### src/rtl/op_dispatch_stage_if.sv
// op_dispatch_stage_if
//   Bundles every signal of the operand dispatch stage: the operand input
//   handshake, the issue/complete link to the compute stage, the result
//   output handshake, and the status outputs (busy, err_cnt, fsm_state).
//   Modports:
//     slave  - the dispatch stage itself
//     master - the environment around it (feeder, compute stage, consumer)
//   Handshake rule for both in_* and out_*: a transfer happens on a rising
//   clk edge where valid and ready are both 1. A valid, once raised, holds its
//   payload until that edge. ready may change freely.
interface op_dispatch_stage_if;
  logic               in_valid;
  logic               in_ready;
  logic signed [15:0] in_a;
  logic        [7:0]  in_b;
  logic               start;
  logic signed [15:0] op_a;
  logic        [7:0]  op_b;
  logic               done;
  logic signed [31:0] res_1;
  logic        [15:0] res_2;
  logic        [2:0]  res_status;
  logic               out_valid;
  logic               out_ready;
  logic signed [31:0] out_r1;
  logic        [15:0] out_r2;
  logic        [2:0]  out_status;
  logic               busy;
  logic        [7:0]  err_cnt;
  logic        [1:0]  fsm_state;

  modport slave (
    input  in_valid, in_a, in_b, done, res_1, res_2, res_status, out_ready,
    output in_ready, start, op_a, op_b, out_valid, out_r1, out_r2, out_status,
           busy, err_cnt, fsm_state
  );

  modport master (
    output in_valid, in_a, in_b, done, res_1, res_2, res_status, out_ready,
    input  in_ready, start, op_a, op_b, out_valid, out_r1, out_r2, out_status,
           busy, err_cnt, fsm_state
  );
endinterface

### src/rtl/op_dispatch_stage.sv
// op_dispatch_stage
//   Feeder for the multiply/add compute stage. Operand pairs are buffered in
//   a DEPTH-entry FIFO and issued one at a time: a 1-cycle start pulse with
//   op_a/op_b held until the op resolves. The stage waits for done, captures
//   res_1/res_2/res_status and presents them on the out_* handshake. If done
//   does not arrive within TIMEOUT wait cycles the op resolves with zero
//   results and status 3'b001, and err_cnt (saturating) is bumped.
//   Ports:
//     clk   - single clock, all logic on posedge
//     rst_n - synchronous active-low reset
//     bus   - op_dispatch_stage_if.slave (in_*, start/op_*, done/res_*,
//             out_*, busy, err_cnt, fsm_state debug view of the FSM)
module op_dispatch_stage #(
  parameter int DEPTH   = 4,
  parameter int TIMEOUT = 16
) (
  input logic              clk,
  input logic              rst_n,
  op_dispatch_stage_if.slave bus
);
  localparam int AW = $clog2(DEPTH);

  typedef enum logic [1:0] {
    IDLE  = 2'd0,
    ISSUE = 2'd1,
    WAIT  = 2'd2,
    HOLD  = 2'd3
  } state_t;

  state_t state;
  state_t state_nxt;

  logic [15:0]   mem_a [DEPTH];
  logic [7:0]    mem_b [DEPTH];
  logic [AW-1:0] wr_ptr;
  logic [AW-1:0] rd_ptr;
  logic [AW:0]   count;
  logic [7:0]    timer;

  logic full;
  logic push;
  logic pop;
  logic timed_out;

  // in_ready depends only on the registered count, so a pop in the same
  // cycle never lets a push into a full FIFO.
  assign full      = (count == (AW + 1)'(DEPTH));
  assign push      = bus.in_valid && !full;
  assign pop       = (state == IDLE) && (count != '0);
  assign timed_out = (timer == 8'(TIMEOUT - 1));

  assign bus.in_ready  = !full;
  assign bus.start     = (state == ISSUE);
  assign bus.out_valid = (state == HOLD);
  assign bus.busy      = (state != IDLE) || (count != '0);
  assign bus.fsm_state = state;

  always_comb begin
    state_nxt = state;
    case (state)
      IDLE:  if (pop) state_nxt = ISSUE;
      ISSUE: state_nxt = WAIT;
      WAIT:  if (bus.done || timed_out) state_nxt = HOLD;
      HOLD:  if (bus.out_ready) state_nxt = IDLE;
      default: state_nxt = IDLE;
    endcase
  end

  // FIFO storage carries no reset; only entries below count are ever read.
  always_ff @(posedge clk) begin
    if (push) begin
      mem_a[wr_ptr] <= bus.in_a;
      mem_b[wr_ptr] <= bus.in_b;
    end
  end

  always_ff @(posedge clk) begin
    if (!rst_n) begin
      state          <= IDLE;
      wr_ptr         <= '0;
      rd_ptr         <= '0;
      count          <= '0;
      timer          <= '0;
      bus.op_a       <= '0;
      bus.op_b       <= '0;
      bus.out_r1     <= '0;
      bus.out_r2     <= '0;
      bus.out_status <= '0;
      bus.err_cnt    <= '0;
    end else begin
      state <= state_nxt;
      count <= count + (AW + 1)'(push) - (AW + 1)'(pop);
      if (push) wr_ptr <= wr_ptr + AW'(1);
      if (pop)  rd_ptr <= rd_ptr + AW'(1);

      case (state)
        IDLE: begin
          if (pop) begin
            bus.op_a <= mem_a[rd_ptr];
            bus.op_b <= mem_b[rd_ptr];
          end
        end
        ISSUE: timer <= '0;
        WAIT: begin
          // done has priority over a timeout landing in the same cycle.
          if (bus.done) begin
            bus.out_r1     <= bus.res_1;
            bus.out_r2     <= bus.res_2;
            bus.out_status <= bus.res_status;
          end else if (timed_out) begin
            bus.out_r1     <= '0;
            bus.out_r2     <= '0;
            bus.out_status <= 3'b001;
            if (bus.err_cnt != 8'hFF) bus.err_cnt <= bus.err_cnt + 8'd1;
          end else begin
            timer <= timer + 8'd1;
          end
        end
        default: ;
      endcase
    end
  end
endmodule

### src/flat_wrapper.sv
// flat-port wrapper written by rule: the top's interface ports become plain ports
module op_dispatch_stage_flat 
#(
  parameter int DEPTH   = 4,
  parameter int TIMEOUT = 16
)
  (clk, rst_n, bus_in_valid, bus_in_a, bus_in_b, bus_done, bus_res_1, bus_res_2, bus_res_status, bus_out_ready, bus_in_ready, bus_start, bus_op_a, bus_op_b, bus_out_valid, bus_out_r1, bus_out_r2, bus_out_status, bus_busy, bus_err_cnt, bus_fsm_state);
  op_dispatch_stage_if bus_i ();
  input logic clk;
  input logic rst_n;
  input wire logic [$bits(bus_i.in_valid)-1:0] bus_in_valid;
  input wire logic [$bits(bus_i.in_a)-1:0] bus_in_a;
  input wire logic [$bits(bus_i.in_b)-1:0] bus_in_b;
  input wire logic [$bits(bus_i.done)-1:0] bus_done;
  input wire logic [$bits(bus_i.res_1)-1:0] bus_res_1;
  input wire logic [$bits(bus_i.res_2)-1:0] bus_res_2;
  input wire logic [$bits(bus_i.res_status)-1:0] bus_res_status;
  input wire logic [$bits(bus_i.out_ready)-1:0] bus_out_ready;
  output wire logic [$bits(bus_i.in_ready)-1:0] bus_in_ready;
  output wire logic [$bits(bus_i.start)-1:0] bus_start;
  output wire logic [$bits(bus_i.op_a)-1:0] bus_op_a;
  output wire logic [$bits(bus_i.op_b)-1:0] bus_op_b;
  output wire logic [$bits(bus_i.out_valid)-1:0] bus_out_valid;
  output wire logic [$bits(bus_i.out_r1)-1:0] bus_out_r1;
  output wire logic [$bits(bus_i.out_r2)-1:0] bus_out_r2;
  output wire logic [$bits(bus_i.out_status)-1:0] bus_out_status;
  output wire logic [$bits(bus_i.busy)-1:0] bus_busy;
  output wire logic [$bits(bus_i.err_cnt)-1:0] bus_err_cnt;
  output wire logic [$bits(bus_i.fsm_state)-1:0] bus_fsm_state;
  assign bus_i.in_valid = bus_in_valid;
  assign bus_i.in_a = bus_in_a;
  assign bus_i.in_b = bus_in_b;
  assign bus_i.done = bus_done;
  assign bus_i.res_1 = bus_res_1;
  assign bus_i.res_2 = bus_res_2;
  assign bus_i.res_status = bus_res_status;
  assign bus_i.out_ready = bus_out_ready;
  assign bus_in_ready = bus_i.in_ready;
  assign bus_start = bus_i.start;
  assign bus_op_a = bus_i.op_a;
  assign bus_op_b = bus_i.op_b;
  assign bus_out_valid = bus_i.out_valid;
  assign bus_out_r1 = bus_i.out_r1;
  assign bus_out_r2 = bus_i.out_r2;
  assign bus_out_status = bus_i.out_status;
  assign bus_busy = bus_i.busy;
  assign bus_err_cnt = bus_i.err_cnt;
  assign bus_fsm_state = bus_i.fsm_state;
  op_dispatch_stage #(.DEPTH(DEPTH), .TIMEOUT(TIMEOUT)) u_core (.clk(clk), .rst_n(rst_n), .bus(bus_i));
endmodule
### config.mk
export PLATFORM = asap7
export DESIGN_NAME = op_dispatch_stage_flat
export DESIGN_NICKNAME = d
export VERILOG_FILES = /design/src/rtl/op_dispatch_stage_if.sv /design/src/rtl/op_dispatch_stage.sv /design/src/flat_wrapper.sv
export SDC_FILE = /design/constraint.sdc
export NUM_CORES = 1
export LEC_CHECK = 0
export BUFFER_PORTS_ARGS = -buffer_cell BUFx2_ASAP7_75t_R
export CORE_MARGIN = 1.5
export CORE_UTILIZATION = 24
export CORNER = BC
export DETAILED_ROUTE_END_ITERATION = 12
export HOLD_SLACK_MARGIN = 2.0
export MAX_ROUTING_LAYER = M5
export PLACE_DENSITY_LB_ADDON = 0.08
export SETUP_SLACK_MARGIN = 40.0
export SYNTH_ARGS = -nofsm -noshare
export SYNTH_HDL_FRONTEND = slang
export SYNTH_SLANG_ARGS = --single-unit
### constraint.sdc
# times in ps, capacitances in fF
create_clock -name clk -period 300 [get_ports clk]
set_clock_uncertainty 20 [all_clocks]
set_input_delay 75 -clock clk [delete_from_list [all_inputs] [get_ports clk]]
set_output_delay 75 -clock clk [all_outputs]
set_load 1 [all_outputs]
* After elaboration in Yosys (flattened, before gate mapping)
Memory sizes are Yosys's and may differ from the RTL's. A register that Yosys moved wholly into a read port is not among the register bits. Index checks and enable logic that the tools add are counted. W data, S select, Z words.
Word-level totals: bits in registers 76, RAM bits 96, output and inout bits 89, word-level logic and storage cells 61, memories kept 2
Memories:
- u_core.mem_a | words 4, bits a word 16, read ports 1, clocked after Yosys merged registers in 1, wr ports 1, line op_dispatch_stage.sv:33 | logic [15:0] mem_a [DEPTH];
- u_core.mem_b | words 4, bits a word 8, read ports 1, clocked after Yosys merged registers in 1, wr ports 1, line op_dispatch_stage.sv:34 | logic [7:0] mem_b [DEPTH];
Operators by class: add/sub/neg operators 6, equal/unequal tests 11, mux-type cells 15, bitwise logic cells 1, reduce and logical (&&, ||, !) cells 17
Operator list (count):
- $mux W32 | 2
- $mux W16 | 2
- $add A8 B1 Y8 const B | 2
- $mux W8 | 2
- $pmux W8 S2 | 1
- $eq A8 B4 Y1 const B | 1
- $ne A8 B8 Y1 const B | 1
- $pmux W2 S4 | 1
- $mux W2 | 3
- $mux W3 | 2
- $ne A2 B2 Y1 const B | 3
- $reduce_and A3 Y1 | 2
- $reduce_bool A2 Y1 | 3
- $add A2 B1 Y2 const B | 2
- $eq A2 B2 Y1 const B | 2
- $ne A2 B1 Y1 const B | 2
- $reduce_and A2 Y1 | 2
- $reduce_and A4 Y1 | 1
- $add A3 B1 Y3 | 1
- $eq A3 B3 Y1 const B | 1
- $logic_not A1 Y1 | 3
- $reduce_bool A3 Y1 | 1
- $sub A3 B1 Y3 | 1
- $eq A2 B1 Y1 const B | 1
- 5 further kinds | 8

* Logic depth before layout (Yosys ltp)
Gate-level depths: netlist of run 1.
depth in word-level cells 5, mapped depth 10

* Worst setup path after synthesis of run 1
No wires, ideal clock.
path type reg2reg, start point reg u_core.count[0], end point reg u_core.count[2], setup time 15.0 ps, arrival 245.3 ps, data required time 265.0 ps, path slack 19.7 ps, stages on the path, launching flop included 10, buffers on the path 2, clock period less this slack 280.3 ps, cell sequence DFFHQNx1 -> AND3x1 -> NOR2x1 -> BUFx2 -> BUFx2 -> AND2x2 -> FAx1 -> XOR2x2 -> XNOR2x2 -> AND2x2
Between the ends: word-level cells in the longest chain between the ends 5, elaborated cells on any way between the ends 7, those cells by class 2 x add/sub; 1 x eq/ne; 4 x reduce/logical
RTL lines:
- start: declaration | line op_dispatch_stage.sv:37 | logic [AW:0] count;
- start signal: assignment | line op_dispatch_stage.sv:92 | count <= count + (AW + 1)'(push) - (AW + 1)'(pop);
- $eq A3 B3 Y1 | line op_dispatch_stage.sv:47 | assign full = (count == (AW + 1)'(DEPTH));
- $logic_not A1 Y1 | line op_dispatch_stage.sv:48 | assign push = bus.in_valid && !full;
- $logic_and A1 B1 Y1 | line op_dispatch_stage.sv:48
- $add A3 B1 Y3 | line op_dispatch_stage.sv:92
- $sub A3 B1 Y3 (*) | line op_dispatch_stage.sv:92
Mark *: on every way between the ends. The rest lies on a longest branch, timed or not. A chain may end at the register's enable or synchronous reset.

* Worst setup path after layout of run 1
start point reg u_core.state[0] (netlist: u_core.bus.fsm_state[0]), end point out bus_busy
Between the ends: word-level cells in the longest chain between the ends 2
RTL lines:
- start: declaration | line op_dispatch_stage.sv:30 | state_t state;
- start signal: assignment | line op_dispatch_stage.sv:91 | state <= state_nxt;
- $reduce_bool A2 Y1 | line op_dispatch_stage.sv:55 | assign bus.busy = (state != IDLE) || (count != '0);
- $logic_or A1 B1 Y1 | line op_dispatch_stage.sv:55
- end: declaration | line flat_wrapper.sv:27 | output wire logic [$bits(bus_i.busy)-1:0] bus_busy;
Every way passes these cells.

==> results of run 1 <==
==> synthesized netlist by cell type (2+ instances only) <==
master / n
DFFHQNx1: 196
INVx1: 132
AO21x1: 113
NOR2x1: 76
NAND2x1: 71
BUFx2: 52
OA211x2: 51
AO32x2: 50
AND4x1: 39
AND3x1: 18
OR3x1: 16
AND2x2: 14
OA21x2: 14
BUFx6f: 8
OR2x2: 6
BUFx3: 5
OR4x1: 5
XNOR2x2: 5
AOI21x1: 4
OAI21x1: 4
XNOR2x1: 3
AND4x2: 2
AOI211x1: 2
BUFx4f: 2
OR4x2: 2
XOR2x2: 2
==> flip-flops by register name, summed over array words and instances (netlist names), 8 cells and up <==
signal	count
u_core.bus.err_cnt	8
u_core.bus.op_a	16
u_core.bus.op_b	8
u_core.bus.out_r1	32
u_core.bus.out_r2	16
u_core.mem_a	64
u_core.mem_b	32
u_core.timer	8
==> path summary, 6_finish.rpt <==
path,start,endpoint,slack (ps),depth (start not counted)
max,u_core.bus.fsm_state[0],bus_busy,44,4
min,bus_out_ready,u_core.bus.fsm_state[1],10,2
max reg2reg,u_core.bus.fsm_state[0],u_core.count[2],52,10
min reg2reg,u_core.bus.err_cnt[3],u_core.bus.err_cnt[3],19,1
==> timing repair <==
item	4_1_cts	5_1_grt
resized for setup	8	4
hold buffers	35	0
hold endpoints to repair	35	0
endpoints found under the setup margin	4	4
setup buffers	9	6
pin swaps	3	4
==> power breakdown <==
group	internal [mW]	switching, mW
Clock	0.704	0.414
Combinational	0.864	0.765
Sequential	1.62	0.219
Total	3.19	1.40
==> cell families (layout without fill, tap and decap cells) <==
group           Yosys count  in the layout  synth area share [%]
simple gates            254            254                  19.5
compound gates          238            238                  21.1
buf+inv                 201            406                  9.74
flops                   196            196                  48.1
xor+xnor                 10             10                  1.39
fa+ha+maj                 1              1                 0.172
==> metal layers <==
| layer | global-route usage [%] | vias to the layer above |
|---|---|---|
| M1 | - | 3416 |
| M2 | 13.8 | 4452 |
| M3 | 10.1 | 316 |
| M4 | 2.06 | 107 |
| M5 | 2.68 | 0 |
| M6 | - | 0 |
| M7 | - | - |
==> stage by stage <==
step	hold WS [ps]	power [mW]	instance area, µm²
6_report	9.54	4.59	145
5_1_grt	5.09	4.77	145
4_1_cts	4.35	4.62	144
3_5_place_dp	19.4	3.45	133
3_3_place_gp	19.4	3.45	133
2_1_floorplan	17.1	3.18	119
==> final cells by class <==
type	count	area share [%]
Sequential cell	196	39.5
Multi-Input combinational cell	503	34.9
Timing Repair Buffer	240	13.0
Clock buffer	28	5.11
Inverter	134	4.13
Tap cell	162	3.26
Clock inverter	4	0.201
==> flow_summary.toml, run 1 <==
[drt]
wirelength_mm = 3.04
num_vias = 8291
wire_per_inst_um = 2.40
route.m4.wl_um = 188
drcViolationCount = 0
drtIter0Drc = 122
first_pass_iters = 4
highest_layer = "M5"
dr_wl_m3_mm = 1.29
wl_m2_mm = 1.42
drtAntennaViolNets = 0
vias_per_cell = 6.54

[cells_and_area]
area_growth_pct = 21.9
layout_common_cells = "203 x BUFx2, 193 x DFFHQNx1, 131 x INVx1"
layout-drive-gt1-share_pct = 39.0
fin_util_pct = 29.8
regArea_um2 = 57.2
layout_commonest_cell = "BUFx2"
fill_cells = 2235
nets = 1173
diodes = 0
layout.cells.non_filler = 1267
multiInputGateArea_um2 = 50.5

[synthesis]
ys_seq_area_share_pct = 48.1
synthArstFlopShare_pct = 0
yosysWarnings = 1
avgSynthCellArea_um2 = 0.132
yosysTopAreaCell = "DFFHQNx1"
yosys_most_used_dff = "DFFHQNx1"
synth_area_um2 = 119
synth_cells = 900
synth_seq_cells = 196
yosysUniqueCellTypes = 34
synth_fp_nets = 981
synth_area_leaders = "DFFHQNx1 48%, AO21x1 8.3%, NOR2x1 5.6%"
synth_top_area_share_pct = 48.1

[die]
die_w_um = 25.3
num_rows = 81
core_area_um2 = 485
dieArea_um2 = 638
io_pins = 169
initial_core_util_pct = 24.5
fp.dieH_um = 25.3

[setup_path]
cp-end-kind = "output port"
cp_slowest_cell = "DFFHQNx2"
cp_cell_sequence = "NAND2x2, INVx2, NAND2x1, BUFx3"
crit_type = "register to output port"
cpLargestDelayFamily = "flip-flops"
critical_path.startpoint_type = "register"
crit_arrival_ps = 161
crit_required_ps = 205
slowest_delay_ps = 53
crit_buf_inv = 2
crit_fanout = 4

[run]
cap_viol_max_count = 0

[place]
dp_hpwl_mm = 2.05
pre_cts_ws_ps = 43.5
dp.cells = 1185
io_buffers = 168
gp_congestion = 0.566

[clock_network]
clk_latency_ps = 62
cts_buffers = 17
ctsHtreeMaxLevel = 4
root_buffer = "BUFx8"
ctsLongestPathBuffers = 2
cts_tree = "built"
cts.sinks = 196
path_clk_slew_ps = 11

[timing]
fin_tns_setup_ps = 0
setup_viol = 0
timing.final.hold_violations = 0
worst_slew_margin_rel_pct = 62.0
worstMarginPinSlew_ps = 121
rsz0062_at_grt = "yes"
fin_crit_ps = 256
maxSlewViolCount = 0
fin_ws_ps = 44.1
fmax_mhz = 3910
period_share_pct = 85.3

[grt]
grt_util_all_layers_pct = 7.55
grt_pass1_wl_mm = 4.49
grt-ovfl-total = 0
grt_max_degree = 74
grt_pass1_vias = 7573

[power]
irDropWorstVdd_uv = 7010
leakage_nw = 92.5
pwr_density_cell_nw_per_um2 = 31700

[run_status]
status = "finished, final reports clean"

[worst_hold_path]
hp-class = "primary input to register"
Note: power is estimated with default switching activity, not from simulation.
==> inputs of run 2 (changes only) <==
Settings changed: BUFFER_PORTS_ARGS -buffer_cell BUFx2_ASAP7_75t_R to -buffer_cell BUFx4_ASAP7_75t_R, GPL_ROUTABILITY_DRIVEN from default to 0.
==> run 2 against run 1 <==
Die area unchanged. Global-route usage about the same. Combinational power increased by 4%. Count of clock-buffer cells in the layout increased by 1. Wire length increased by 0.26%. Clock power about the same. Sequential share of layout area decreased by 0.63 points. Via count decreased by 1.7%. Sequential power about the same. Setup slack got worse by 4.0 ps. Critical path type unchanged. Highest routed layer unchanged.
==> flow_summary.toml, run 2 (synthesis results as in run 1) <==
[run_status]
status = "finished, final reports clean"

[power]
pwr_density_cell_nw_per_um2 = 31600
irDropWorstVdd_uv = 6440
p_int_mw = 3.25
seqPwrFrac_pct = 39.7
p_sw_mw = 1.40
switching_share_pct = 30.2
comb_power_share_pct = 36.6
leakage_nw = 96.5
clockPowerShare_pct = 23.7
power_mw = 4.65

[die]
initial_core_util_pct = 24.5
fp.dieH_um = 25.3
die_w_um = 25.3
num_rows = 81
core_area_um2 = 485
io_pins = 169
dieArea_um2 = 638

[grt]
grt_pass1_wl_mm = 4.48
grt_max_degree = 93
grt_util_all_layers_pct = 7.55
grt_pass1_vias = 7360
grt-ovfl-total = 0

[clock_network]
holdBufCountCts = 0
ctsHtreeMaxLevel = 4
cts_tree = "built"
cts_buffers = 17
cts.sinks = 196
path_clk_slew_ps = 11
clk_latency_ps = 62
ctsLongestPathBuffers = 2
root_buffer = "BUFx8"

[timing]
setup_viol = 0
maxSlewViolCount = 0
fmax_mhz = 3850
timing.final.hold_violations = 0
rsz0062_at_grt = "yes"
fin_crit_ps = 260
worst_slew_margin_rel_pct = 62.0
period_share_pct = 86.6
worstMarginPinSlew_ps = 122
fin_tns_setup_ps = 0

[cells_and_area]
regArea_um2 = 57.2
fill_cells = 2207
regMostFlops = "u_core.mem_a"
layout_commonest_cell = "DFFHQNx1"
largest_reg_flops = 64
nets = 1138
diodes = 0
layout_common_cells = "192 x DFFHQNx1, 166 x BUFx4, 130 x INVx1"
reg.largest.list = "u_core.mem_a: 64 flops, u_core.bus.out_r1: 32 flops, u_core.mem_b: 32 flops"
area_growth_pct = 23.9
layout-drive-gt1-share_pct = 37.3
multiInputGateArea_um2 = 50.6

[drt]
wirelength_mm = 3.05
wire_per_inst_um = 2.47
wl_m2_mm = 1.40
num_vias = 8151
highest_layer = "M5"
dr_wl_m3_mm = 1.31
drcViolationCount = 0
route.m4.wl_um = 206
drtIter0Drc = 168
first_pass_iters = 3
vias_per_cell = 6.62
drtAntennaViolNets = 0

[place]
dp_hpwl_mm = 2.07
io_buffers = 168

[setup_path]
crit_type = "register to output port"
crit_fanout = 3
crit_required_ps = 205
r2r_cells = 6
critical_path.startpoint_type = "register"
crit_arrival_ps = 165
cp-end-kind = "output port"

[run]
cap_viol_max_count = 0

[worst_hold_path]
hp-class = "primary input to register"
holdPathStages = 2
-- run 2: cell types whose count changed in the layout (fill, tap and decap cells not counted), moves of 2 or more --
cell / delta
BUFx2: -199
BUFx6f: +4
BUFx4: +166
BUFx3: -3
INVx3: -2
-- run 2: layout make-up --
| class | instances | share of cell area [%] |
|---|---|---|
| sequential | 196 | 38.9 |
| multi-input combinational | 503 | 34.3 |
| timing repair buffer | 205 | 14.2 |
| clock buffer | 29 | 4.97 |
| inverter | 134 | 4.07 |
| tap | 162 | 3.21 |
| clock inverter | 3 | 0.337 |
-- run 2: repair_timing --
action	4_1_cts	5_1_grt
gates resized for setup	8	5
setup buffers	10	3
cloned	0	0
pin swaps	2	2
endpoints found under the setup margin	5	3
-- run 2: worst paths after layout --
check | startpoint | endpoint | slack, ps
worst max-delay path | u_core.bus.fsm_state[1] | bus_busy | 40
worst min-delay path | bus_res_1[4] | u_core.bus.out_r1[4] | 12
worst max register to register | u_core.bus.fsm_state[0] | u_core.bus.out_r1[24] | 57
worst min register to register | u_core.bus.err_cnt[3] | u_core.bus.err_cnt[3] | 20
-- run 2: metal layers --
metal  vias to the layer above  track usage [%]
M7                           -                -
M6                           0                -
M5                           0             2.34
M4                         103             2.40
M3                         332             10.1
M2                        4371             13.8
M1                        3345                -
-- run 2: power groups by stage --
stage | logic (mW) | registers [mW] | clock network (mW)
after floorplan | 1.33 | 1.85 | 0
after global placement | 1.65 | 1.89 | 0
after detailed placement | 1.65 | 1.88 | 0
after CTS | 1.71 | 1.85 | 1.13
after global routing | 1.80 | 1.86 | 1.16
final | 1.70 | 1.84 | 1.10
-- run 2: through the flow --
stage	instances	util (%)	area [µm²]	hold WS (ps)	setup slack [ps]
4_1_cts	1229	30.3	147	6.14	31.3
3_5_place_dp	1187	28.4	138	19.6	52.0
2_1_floorplan	900	-	119	17.1	40.3
6_report	1232	30.3	147	12.3	40.1
5_1_grt	1232	30.3	147	7.35	31.2
3_3_place_gp	1187	28.4	138	19.6	52.3
-- run 2: worst max-delay path, cell delays in order, from the launching register on --
cell	delay (ps)
DFFHQNx2	44
BUFx3	18
NAND2x2	10
INVx2	9
NAND2x2	10
BUFx6f	13
==> inputs of run 3 (changes only) <==
Settings changed: CORE_UTILIZATION 24 to 56.
==> run 3 against run 2 <==
Sequential power hardly changed. First-iteration DRC count increased by 45%. Total power decreased by 1.6%. Die area fell by 52%. Maximum frequency shrank 0.55%. Global-route usage grew 4.7 points. Final area down 1.1%. Core utilization is 40 points higher. Wire length decreased by 20%. Flip-flop and latch count unchanged. Count of clock-buffer cells in the layout down 2. Non-clock buffer count did not move. Critical path type unchanged. Largest cell class unchanged.
==> flow_summary.toml, run 3 (synthesis results as in run 1) <==
[run_status]
status = "finished, final reports clean"

[grt]
grt_pass1_vias = 7396
grt-ovfl-total = 0
grt_pass1_wl_mm = 3.76
grt_util_all_layers_pct = 12.2
grt_max_degree = 59

[power]
pwr_density_cell_nw_per_um2 = 31400
irDropWorstVdd_uv = 9440
leakage_nw = 96.1
switching_share_pct = 29.9
clockPowerShare_pct = 22.9
p_int_mw = 3.20
p_sw_mw = 1.37
comb_power_share_pct = 36.6
seqPwrFrac_pct = 40.5

[setup_path]
cp-end-kind = "output port"
crit_type = "register to output port"
critical_path.startpoint_type = "register"
crit_required_ps = 205
crit_fanout = 5
crit_arrival_ps = 166

[timing]
worstMarginPinSlew_ps = 157
fmax_mhz = 3830
fin_tns_setup_ps = 0
rsz0062_at_grt = "yes"
period_share_pct = 87.1
setup_viol = 0
fin_crit_ps = 261
timing.final.hold_violations = 0
maxSlewViolCount = 0
fin_ws_ps = 38.6
worst_slew_margin_rel_pct = 51.1

[die]
die_w_um = 17.6
initial_core_util_pct = 57.2
core_area_um2 = 208
dieArea_um2 = 309
io_pins = 169
num_rows = 53
fp.dieH_um = 17.6

[clock_network]
cts.sinks = 196
cts_buffers = 17
cts_tree = "built"
root_buffer = "BUFx4"
ctsLongestPathBuffers = 2
clk_latency_ps = 64
path_clk_slew_ps = 15
ctsHtreeMaxLevel = 4

[drt]
drtIter0Drc = 243
wire_per_inst_um = 2.08
vias_per_cell = 7.09
num_vias = 8332
first_pass_iters = 4
drcViolationCount = 0
wirelength_mm = 2.44
drtAntennaViolNets = 0

[place]
dp_hpwl_mm = 1.66
io_buffers = 168
pre_cts_ws_ps = 49.3

[cells_and_area]
regArea_um2 = 57.2
reg.largest.list = "u_core.mem_a: 64 flops, u_core.bus.out_r1: 32 flops, u_core.mem_b: 32 flops"
largest_reg_flops = 64
layout-drive-gt1-share_pct = 37.2
area_growth_pct = 22.5
multiInputGateArea_um2 = 50.6
fill_cells = 1072
diodes = 0
layout_common_cells = "193 x DFFHQNx1, 165 x BUFx4, 130 x INVx1"
nets = 1138
layout_commonest_cell = "DFFHQNx1"
regMostFlops = "u_core.mem_a"

[worst_hold_path]
hp-class = "primary input to register"

[run]
cap_viol_max_count = 0
-- run 3: path summary, 6_finish.rpt --
kind	slack, ps	end	start	cells past startpoint
setup / recovery	39	bus_busy	u_core.bus.fsm_state[0]	4
hold / removal	7	u_core.bus.fsm_state[1]	bus_out_ready	2
setup reg to reg	48	u_core.count[2]	u_core.bus.fsm_state[0]	9
hold reg to reg	19	u_core.bus.err_cnt[3]	u_core.bus.err_cnt[3]	1
-- run 3: layout make-up --
| type | count | area share, % |
|---|---|---|
| Clock buffer | 27 | 4.60 |
| Inverter | 134 | 4.12 |
| Sequential cell | 196 | 39.3 |
| Multi-Input combinational cell | 503 | 34.7 |
| Tap cell | 106 | 2.12 |
| Timing Repair Buffer | 205 | 14.3 |
| Clock inverter | 5 | 0.811 |
-- run 3: stage by stage --
stage / hold WS (ps) / utilization, % / power, mW / instances / area (µm²)
2_1_floorplan: 17.1 / - / 3.18 / 900 / 119
5_1_grt: 4.59 / 70.0 / 4.71 / 1176 / 146
3_3_place_gp: 18.2 / 65.4 / 3.47 / 1129 / 136
4_1_cts: 6.58 / 69.7 / 4.56 / 1169 / 145
3_5_place_dp: 18.7 / 65.4 / 3.49 / 1129 / 136
6_report: 7.24 / 70.0 / 4.57 / 1176 / 146
-- run 3: what timing repair did --
action / in CTS / in global routing
gates resized for setup: 11 / 7
hold buffers: 0 / 0
pin swaps: 3 / 4
setup buffers: 8 / 7
gates cloned: 0 / 0
setup endpoints to repair: 5 / 4
-- run 3: power groups by stage --
stage	Sequential [mW]	Clock [mW]	Combinational (mW)
after floorplan	1.85	0	1.33
after global placement	1.89	0	1.59
after detailed placement	1.89	0	1.60
after CTS	1.85	1.05	1.66
after global routing	1.87	1.08	1.76
final	1.85	1.05	1.68
-- run 3: per-layer routing --
layer / vias up / wire length, µm / GRT usage [%]
M7: - / 0 / -
M6: 0 / 0 / -
M5: 0 / 103 / 2.73
M4: 99 / 215 / 2.67
M3: 454 / 1080 / 17.2
M2: 4434 / 1040 / 23.6
M1: 3345 / - / -
-- run 3: worst max-delay path, cell delays in order (launching register included) --
cell	delay, ps
DFFHQNx2	56
NAND2x2	14
INVx2	9
NAND2x2	10
BUFx6f	13
